[config.mk]
export PLATFORM = asap7
export DESIGN_NAME = conv_pass_sequencer
export DESIGN_NICKNAME = d
export VERILOG_FILES = /design/src/rtl/eyeriss_pkg.sv /design/src/rtl/conv_pass_sequencer_wrap_cnt.sv /design/src/rtl/conv_pass_sequencer.sv
export SDC_FILE = /design/constraint.sdc
export NUM_CORES = 1
export LEC_CHECK = 0
export BUFFER_PORTS_ARGS = -buffer_cell BUFx2_ASAP7_75t_R
export CAP_MARGIN = 15
export CORE_MARGIN = 1.5
export CORE_UTILIZATION = 45
export CORNER = TC
export DETAILED_ROUTE_END_ITERATION = 10
export PLACE_DENSITY = 0.71
export SETUP_SLACK_MARGIN = 30.0
export SKIP_LAST_GASP = 1
export SYNTH_ARGS = -nofsm -noshare
export SYNTH_HDL_FRONTEND = slang
export SYNTH_SLANG_ARGS = --single-unit
[constraint.sdc]
# times in ps, capacitances in fF
create_clock -name clk -period 730 [get_ports clk]
set_clock_uncertainty 5 [all_clocks]
set_input_delay 73 -clock clk [delete_from_list [all_inputs] [get_ports clk]]
set_output_delay 73 -clock clk [all_outputs]
set_load 0.5 [all_outputs]
[src/rtl/eyeriss_pkg.sv]
// Shared types for the conv pass sequencer: FSM state encoding, width defaults,
// the latched layer-shape record and the shape legality test.
package eyeriss_pkg;

  localparam int CW_DEF = 16;
  localparam int PW_DEF = 5;
  // Shape fields are sized to the widest supported CW/PW so one struct serves any build.
  localparam int SHP_W  = 32;

  typedef enum logic [2:0] {
    ST_IDLE    = 3'd0,
    ST_CFG     = 3'd1,
    ST_LD_FILT = 3'd2,
    ST_LD_IFM  = 3'd3,
    ST_COMPUTE = 3'd4,
    ST_DRAIN   = 3'd5,
    ST_FIN     = 3'd6,
    ST_ERR     = 3'd7
  } seq_state_e;

  typedef struct packed {
    logic [SHP_W-1:0] p;
    logic [SHP_W-1:0] q;
    logic [SHP_W-1:0] r;
    logic [SHP_W-1:0] t;
    logic [SHP_W-1:0] R;
    logic [SHP_W-1:0] S;
    logic [SHP_W-1:0] H;
    logic [SHP_W-1:0] W;
  } shape_t;

  function automatic logic shape_bad(input shape_t s);
    return (s.p == '0) || (s.q == '0) || (s.r == '0) || (s.t == '0) ||
           (s.R == '0) || (s.S == '0) || (s.H == '0) || (s.W == '0) ||
           (s.R > s.H) || (s.S > s.W);
  endfunction

endpackage

[src/rtl/conv_pass_sequencer_wrap_cnt.sv]
// wrap_cnt: index counter running 0..limit-1; wrap pulses on the increment that
// returns it to 0. clr has priority over inc.
module wrap_cnt #(
  parameter int W = 16
) (
  input  logic         clk,
  input  logic         rst_n,
  input  logic         clr,
  input  logic         inc,
  input  logic [W-1:0] limit,
  output logic [W-1:0] count,
  output logic         wrap
);

  logic at_last;

  assign at_last = (count == limit - W'(1));
  assign wrap    = inc && at_last;

  always_ff @(posedge clk or negedge rst_n) begin
    if (!rst_n) begin
      count <= '0;
    end else if (clr) begin
      count <= '0;
    end else if (inc) begin
      count <= at_last ? '0 : count + W'(1);
    end
  end

endmodule

[src/rtl/conv_pass_sequencer.sv]
// conv_pass_sequencer: walks one conv-layer pass (groups x rows) issuing filter and
// ifmap loads, PE compute windows and psum drains. SEQ_PERF_CNT_EN adds cyc_cnt/stall_cnt.
module conv_pass_sequencer
  import eyeriss_pkg::*;
#(
  parameter int CW = CW_DEF,
  parameter int PW = PW_DEF
) (
  input  logic          clk,
  input  logic          rst_n,
  input  logic          alarm,
  input  logic [PW-1:0] p,
  input  logic [PW-1:0] q,
  input  logic [PW-1:0] r,
  input  logic [PW-1:0] t,
  input  logic [PW-1:0] R,
  input  logic [PW-1:0] S,
  input  logic [CW-1:0] H,
  input  logic [CW-1:0] W,
  output logic          filt_req,
  input  logic          filt_ack,
  output logic          ifm_req,
  input  logic          ifm_ack,
  output logic          pe_en,
  output logic          psum_valid,
  input  logic          psum_ready,
  output logic [PW-1:0] grp_idx,
  output logic [CW-1:0] row_idx,
  output logic [CW-1:0] col_idx,
  output logic [PW-1:0] tap_idx,
  output logic          busy,
  output logic          done,
  output seq_state_e    state,
  output logic          cfg_err
`ifdef SEQ_PERF_CNT_EN
  ,
  output logic [31:0]   cyc_cnt,
  output logic [31:0]   stall_cnt
`endif
);

  // Handshakes: a req/valid is high for the whole state that owns it and a transfer
  // happens on a rising edge where both it and its ack/ready are high; an ack or
  // ready seen while the request is low has no effect.

  seq_state_e    state_q, state_d;
  shape_t        shp;
  logic [CW-1:0] e_lim, f_lim;
  logic          cfg_err_q;
  logic          accept;

  logic grp_clr, grp_inc, grp_wrap;
  logic row_clr, row_inc, row_wrap;
  logic col_clr, col_inc, col_wrap;
  logic tap_clr, tap_inc, tap_wrap;

  assign accept = (state_q == ST_IDLE) && alarm;

  always_ff @(posedge clk or negedge rst_n) begin
    if (!rst_n) begin
      state_q <= ST_IDLE;
    end else begin
      state_q <= state_d;
    end
  end

  always_ff @(posedge clk or negedge rst_n) begin
    if (!rst_n) begin
      shp <= '0;
    end else if (accept) begin
      shp <= '{p: SHP_W'(p), q: SHP_W'(q), r: SHP_W'(r), t: SHP_W'(t),
               R: SHP_W'(R), S: SHP_W'(S), H: SHP_W'(H), W: SHP_W'(W)};
    end
  end

  // Output extents are derived once while in CFG and then stay constant for the pass.
  always_ff @(posedge clk or negedge rst_n) begin
    if (!rst_n) begin
      e_lim <= '0;
      f_lim <= '0;
    end else if (state_q == ST_CFG) begin
      e_lim <= CW'(shp.H - shp.R + SHP_W'(1));
      f_lim <= CW'(shp.W - shp.S + SHP_W'(1));
    end
  end

  // cfg_err rises entering ERR and stays until the next accepted alarm.
  always_ff @(posedge clk or negedge rst_n) begin
    if (!rst_n) begin
      cfg_err_q <= 1'b0;
    end else if (accept) begin
      cfg_err_q <= 1'b0;
    end else if ((state_q == ST_CFG) && shape_bad(shp)) begin
      cfg_err_q <= 1'b1;
    end
  end

  // Counter controls are kept outside the FSM process so the wrap pulses can feed it.
  assign tap_clr = (state_q == ST_LD_IFM) && ifm_ack;
  assign tap_inc = (state_q == ST_COMPUTE);
  assign col_clr = tap_clr;
  assign col_inc = (state_q == ST_COMPUTE) ? tap_wrap
                                           : ((state_q == ST_DRAIN) && psum_ready);
  assign row_clr = (state_q == ST_CFG);
  assign row_inc = (state_q == ST_DRAIN) && col_wrap;
  assign grp_clr = (state_q == ST_CFG);
  assign grp_inc = row_wrap;

  wrap_cnt #(.W(PW)) u_grp_cnt (
    .clk   (clk),
    .rst_n (rst_n),
    .clr   (grp_clr),
    .inc   (grp_inc),
    .limit (shp.t[PW-1:0]),
    .count (grp_idx),
    .wrap  (grp_wrap)
  );

  wrap_cnt #(.W(CW)) u_row_cnt (
    .clk   (clk),
    .rst_n (rst_n),
    .clr   (row_clr),
    .inc   (row_inc),
    .limit (e_lim),
    .count (row_idx),
    .wrap  (row_wrap)
  );

  wrap_cnt #(.W(CW)) u_col_cnt (
    .clk   (clk),
    .rst_n (rst_n),
    .clr   (col_clr),
    .inc   (col_inc),
    .limit (f_lim),
    .count (col_idx),
    .wrap  (col_wrap)
  );

  wrap_cnt #(.W(PW)) u_tap_cnt (
    .clk   (clk),
    .rst_n (rst_n),
    .clr   (tap_clr),
    .inc   (tap_inc),
    .limit (shp.S[PW-1:0]),
    .count (tap_idx),
    .wrap  (tap_wrap)
  );

  always_comb begin
    state_d = state_q;
    unique case (state_q)
      ST_IDLE:    if (alarm) state_d = ST_CFG;
      ST_CFG:     state_d = shape_bad(shp) ? ST_ERR : ST_LD_FILT;
      ST_LD_FILT: if (filt_ack) state_d = ST_LD_IFM;
      ST_LD_IFM:  if (ifm_ack) state_d = ST_COMPUTE;
      ST_COMPUTE: if (col_wrap) state_d = ST_DRAIN;
      ST_DRAIN: begin
        if (col_wrap) begin
          if (!row_wrap) begin
            state_d = ST_LD_IFM;
          end else begin
            state_d = grp_wrap ? ST_FIN : ST_LD_FILT;
          end
        end
      end
      ST_FIN:     state_d = ST_IDLE;
      ST_ERR:     state_d = ST_IDLE;
      default:    state_d = ST_IDLE;
    endcase
  end

  assign filt_req   = (state_q == ST_LD_FILT);
  assign ifm_req    = (state_q == ST_LD_IFM);
  assign pe_en      = (state_q == ST_COMPUTE);
  assign psum_valid = (state_q == ST_DRAIN);
  assign busy       = (state_q != ST_IDLE);
  assign done       = (state_q == ST_FIN);
  assign state      = state_q;
  assign cfg_err    = cfg_err_q;

`ifdef SEQ_PERF_CNT_EN
  logic stall;

  assign stall = (filt_req && !filt_ack) || (ifm_req && !ifm_ack) ||
                 (psum_valid && !psum_ready);

  always_ff @(posedge clk or negedge rst_n) begin
    if (!rst_n) begin
      cyc_cnt   <= '0;
      stall_cnt <= '0;
    end else if (accept) begin
      cyc_cnt   <= '0;
      stall_cnt <= '0;
    end else begin
      if (busy && (cyc_cnt != '1)) cyc_cnt <= cyc_cnt + 32'd1;
      if (stall && (stall_cnt != '1)) stall_cnt <= stall_cnt + 32'd1;
    end
  end
`endif

endmodule

* Word-level counts from Yosys, hierarchy flattened
Cells that the tools add are included.
Operators by class: $add $sub $neg 12, $lt $le $gt $ge 2, equality and inequality tests 16, multiplexer cells 24, reductions and logical operators 35
Operators by type and width (number):
- logical NOT 32 bit | 8
- 2-to-1 mux 16 bit | 6
- adder 16 x 1 -> 16 bit, second input constant | 2
- adder 16 x 2 -> 16 bit, second input constant | 2
- == test 16 bit | 2
- greater-than comparator 5 x 16 -> 1 bit | 2
- subtractor 16 x 1 -> 16 bit, second input constant | 2
- subtractor 16 x 5 -> 16 bit | 2
- 2-to-1 mux 5 bit | 6
- 2-to-1 mux 3 bit | 8
- one-hot mux 3 bit (7 select lines) | 1
- == test 3 bit, second input constant | 4
- adder 5 x 1 -> 5 bit, second input constant | 2
- == test 5 bit | 2
- nonzero test 2 bit | 5
- subtractor 5 x 1 -> 5 bit, second input constant | 2
- logical AND 1 bit | 9
- logical OR 1 bit | 9
- == test 3 x 2 -> 1 bit, second input constant | 2
- inequality test 2 x 1 -> 1 bit, second input constant | 3
- AND reduction 5 bit | 1
- inequality test 2 bit, second input constant | 2
- == test 3 x 1 -> 1 bit, second input constant | 1
- logical NOT 3 bit | 1
- other kinds (3) | 5
Storage, ports and cells: register bits after elaboration 140, input bits 68, output and inout bits 52

* Longest topological paths before layout
depth in word-level cells 13, mapped depth 16, depth with buffers taken out 15

* Hierarchy
From an unflattened synthesis, not the netlist that was laid out.
Second synthesis, totals: cell total of the unflattened synthesis 1131, area, all modules 152.084 um^2
Modules (own cells, without submodules):
- conv_pass_sequencer | instances 1, cells an instance 715, area each 95.864 um^2, sequential area each 37.150 um^2
- wrap_cnt (u_col_cnt ...) | instances 2, cells an instance 162, area each 22.205 um^2, sequential area each 6.065 um^2
- wrap_cnt (u_grp_cnt ...) | instances 2, cells an instance 46, area each 5.905 um^2, sequential area each 1.895 um^2

* Worst setup path before layout
No wires, ideal clock.
kind reg-to-reg, start point register shp[98] (netlist name), end point register e_lim[15], arrival 491.9 ps, required time 706.1 ps, path slack 214.3 ps, cell stages (with the launch flop) 17, clock period less this slack 515.7 ps, cell sequence DFFASRHQNx1 BUFx2 XNOR2x2 INVx1 AND3x1 AOI21x1 OR3x1 AND2x2 FAx1 OA21x2 AOI21x1 OR4x1 AO22x1 OR4x1 AO22x1 XNOR2x2 OA21x2
Between the ends: longest elaborated chain between the ends 2
RTL lines:
- start: declaration | RTL line conv_pass_sequencer.sv:47 | shape_t shp;
- start signal: assignment | RTL line conv_pass_sequencer.sv:71 | shp <= '{p: SHP_W'(p), q: SHP_W'(q), r: SHP_W'(r), t: SHP_W'(t),
- subtractor 16 x 5 -> 16 bit | RTL line conv_pass_sequencer.sv:82 | e_lim <= CW'(shp.H - shp.R + SHP_W'(1));
- adder 16 x 2 -> 16 bit | RTL line conv_pass_sequencer.sv:82
- end signal: assignment | RTL line conv_pass_sequencer.sv:82
- end: declaration | RTL line conv_pass_sequencer.sv:48 | logic [CW-1:0] e_lim, f_lim;
No other way between the ends. A chain may end at the register's enable or synchronous reset.

* Final worst setup path
start point register e_lim[2], end point register u_grp_cnt.count[3]
Between the ends: longest elaborated chain between the ends 4
RTL lines:
- subtractor 16 x 1 -> 16 bit | RTL line conv_pass_sequencer_wrap_cnt.sv:17 | assign at_last = (count == limit - W'(1));
- == test 16 bit | RTL line conv_pass_sequencer_wrap_cnt.sv:17
- logical AND 1 bit | RTL line conv_pass_sequencer_wrap_cnt.sv:18 | assign wrap = inc && at_last;
- nonzero test 2 bit (no source line)
- end signal: assignment | RTL line conv_pass_sequencer_wrap_cnt.sv:26 | count <= at_last ? '0 : count + W'(1);
- end: declaration | RTL line conv_pass_sequencer_wrap_cnt.sv:11 | output logic [W-1:0] count,
No other way between the ends.

==> impl_metrics.json <==
{
  "tightestPinTransition_ps": 249,
  "vias_per_cell": 7.13,
  "critPathRequiredTime_ps": 786,
  "post-place-cells": 1380,
  "slew_headroom_pct": 22.3,
  "synth.top_cell.area_share_pct": 36.6,
  "critPathTopFamily": "simple AND/OR/NAND/NOR gates",
  "ys.flop_type": "DFFASRHQNx1",
  "diodes": 0,
  "cpMostUsedCell": "OR5x1",
  "finalSetupViolCount": 0,
  "maxCapViolCount": 0,
  "post_cts_resized": 0,
  "core.rowCount": 66,
  "layout_common_cells": "BUFx2, DFFASRHQNx1, TIEHIx1, AO21x1, XNOR2x2",
  "rsz0062_at_grt": "false",
  "dr_wl_m4_um": 297,
  "placed_area_um2": 159,
  "syn_inst": 1052,
  "syn_to_final_growth_pct": 14.7,
  "ctsHoldBuffers": 29,
  "reg2reg_slack_ps": 171,
  "yosysUniqueCellTypes": 42,
  "dr_wl_m3_um": 1330,
  "clockBufferDepth": 2,
  "hold_violations": 0,
  "critPathMaxStageDelay_ps": 95,
  "final_area_um2": 166,
  "min_period_over_period_pct": 76.6,
  "instances_no_fill": 1444,
  "yosysSeqAreaShare_pct": 36.6,
  "power_density_mw_per_mm2": 10100,
  "grt_start_max_net_pins": 95,
  "netlist_area_um2": 145,
  "timing.rr.end": "u_grp_cnt.count[3]$_DFFE_PN0P_",
  "slew_violations": 0,
  "cp-start-kind": "flop",
  "cts_root_buf": "BUFx4",
  "drc_errors": 0,
  "clk_latency_ps": 86,
  "die_h_um": 20.9,
  "firstDrtPassIters": 4,
  "cp_num_buf_inv": 0,
  "finalSetupTns_ps": 0,
  "drt_iter0_markers": 333,
  "critical_path.slowest_cell": "DFFASRHQNx1",
  "post_drt_wl_per_cell_um": 2.06,
  "cp-startpoint": "e_lim[2]$_DFFE_PN0P_",
  "cts_sinks": 140,
  "fp.coreArea_um2": 319,
  "synth_area_leaders": "DFFASRHQNx1, XNOR2x2, AO21x1",
  "yosys_register_bits": 140,
  "vias": 10292,
  "cellLeakagePower_nw": 115,
  "die_x_um": 20.9,
  "numCtsBuffers": 17,
  "ctsHtreeMaxLevel": 4,
  "drive_gt1_share_pct": 33.6,
  "end_kind": "flop",
  "power_w": 0.00169,
  "outcome": "finished clean",
  "hold_path.class": "input port to async pin",
  "initial_core_util_pct": 45.4,
  "ios": 120,
  "dp.final_hpwl_um": 2280,
  "critical_path.cell_chain": "AND5x2, AND3x1, XNOR2x2, OR5x1, OR5x1, AND2x2, AO21x1, OR3x1, OAI22x1",
  "wirelength_um": 2980,
  "cts_tree": "built",
  "wl_m2_um": 1280,
  "yosysWarnings": 1,
  "grt_overflow": 0,
  "fmax_mhz": 1790,
  "netlist.top_cell.by_area": "DFFASRHQNx1",
  "portBuffers": 119,
  "synth-async-reset-ratio_pct": 100,
  "avgSynthCellArea_um2": 0.138,
  "gp_congestion": 0.578,
  "layout_commonest_cell": "BUFx2",
  "cts_setup_buffers": 0,
  "reg2reg_from": "e_lim[2]$_DFFE_PN0P_",
  "grt_pass1_vias": 9158,
  "reg2reg_depth": 9,
  "track_usage_pct": 8.20,
  "path_class": "flop to flop",
  "arrival_ps": 615,
  "detail-route-antenna-nets": 0,
  "fin_nets": 1375,
  "cp_max_fo": 14,
  "fin_crit_ps": 559,
  "clk_pin_slew_ps": 16,
  "dieArea_um2": 439,
  "ir_drop_uv": 2730,
  "grt_pass1_wl_um": 4680
}
-- where the power goes --
part	leakage, nW	internal [W]	switching, W
combinational	84.7	0.000549	0.000408
sequential	23.2	0.000341	0.000160
clock	7.52	0.000134	0.0000931
-- stage by stage --
stage | setup WS [ps] | util, % | hold WS, ps
floorplan | 214 | - | 46.8
global placement | 183 | 49.6 | 59.3
detailed placement | 174 | 49.6 | 58.6
CTS | 172 | 52.0 | 0.112
global route | 154 | 52.0 | 7.73
finish | 171 | 52.0 | 12.1
-- state kept, by name, indices dropped and copies added (netlist names) --
register         flops
u_col_cnt.count     16
f_lim               16
shp                 62
state                3
u_grp_cnt.count      5
u_row_cnt.count     16
cfg_err              1
e_lim               16
u_tap_cnt.count      5
-- cell usage after synthesis (2+ instances only) --
cell,count
AO221x1,8
OR5x1,10
AO21x1,126
XOR2x2,17
OA211x2,8
OR4x1,20
NAND2x1,45
NOR3x1,4
OAI21x1,25
NAND3x1,5
MAJx2,2
AND2x2,47
BUFx2,56
AOI221x1,2
BUFx4f,3
AOI22x1,2
AO22x1,8
OAI22x1,4
OR2x2,24
FAx1,8
AO31x2,3
AO211x2,2
AO32x1,4
OA21x2,43
NOR2x1,60
AND4x1,18
BUFx6f,6
OR3x1,36
AOI21x1,21
XNOR2x2,100
AND3x1,77
AND5x1,9
AOI211x1,2
AND5x2,3
BUFx3,2
INVx1,97
DFFASRHQNx1,140
-- logic make-up after synthesis --
logic type | after synthesis | share of synthesized area (%)
compound gates | 259 | 18.9
xor+xnor | 117 | 12.9
fa+ha+maj | 10 | 1.31
buf+inv | 165 | 6.75
flops | 140 | 36.6
other cells | 1 | 0.0302
simple gates | 360 | 23.4
-- worst max-delay path by stage --
stage                                                end  slack (ps)  cells after the start
final                     u_grp_cnt.count[3]$_DFFE_PN0P_         171                      9
after global routing      u_grp_cnt.count[3]$_DFFE_PN0P_         154                      9
after CTS                 u_grp_cnt.count[3]$_DFFE_PN0P_         172                      9
after detailed placement  u_grp_cnt.count[3]$_DFFE_PN0P_         174                      9
after global placement    u_grp_cnt.count[3]$_DFFE_PN0P_         183                      9
after floorplan                    e_lim[15]$_DFFE_PN0P_         214                     16
-- area by class of cell --
type | count | area [um2]
Fill cell | 1702 | 153
Multi-Input combinational cell | 746 | 82.1
Sequential cell | 140 | 53.1
Timing Repair Buffer | 156 | 11.5
Tie cell | 140 | 6.12
Clock buffer | 25 | 4.65
Inverter | 98 | 4.30
Tap cell | 132 | 3.85
Clock inverter | 7 | 0.612
-- worst register-to-register path: cells and delay by family, from the launching register on --
family,cells,stage delay [ps]
and+or+nand+nor,6,314
AOI/OAI and AO/OA,2,84
xor gates and xnor gates,1,37
DFF,1,95
-- metal layers --
layer | part of all wire [%] | up-vias | global-route usage (%)
M7 | 0 | - | 0
M6 | 0 | 0 | 0
M5 | 2.4 | 0 | 2.03
M4 | 10 | 62 | 2.27
M3 | 45 | 597 | 14.4
M2 | 43 | 5707 | 21.8
M1 | - | 3926 | -
Power figures use the tool's default switching activity.
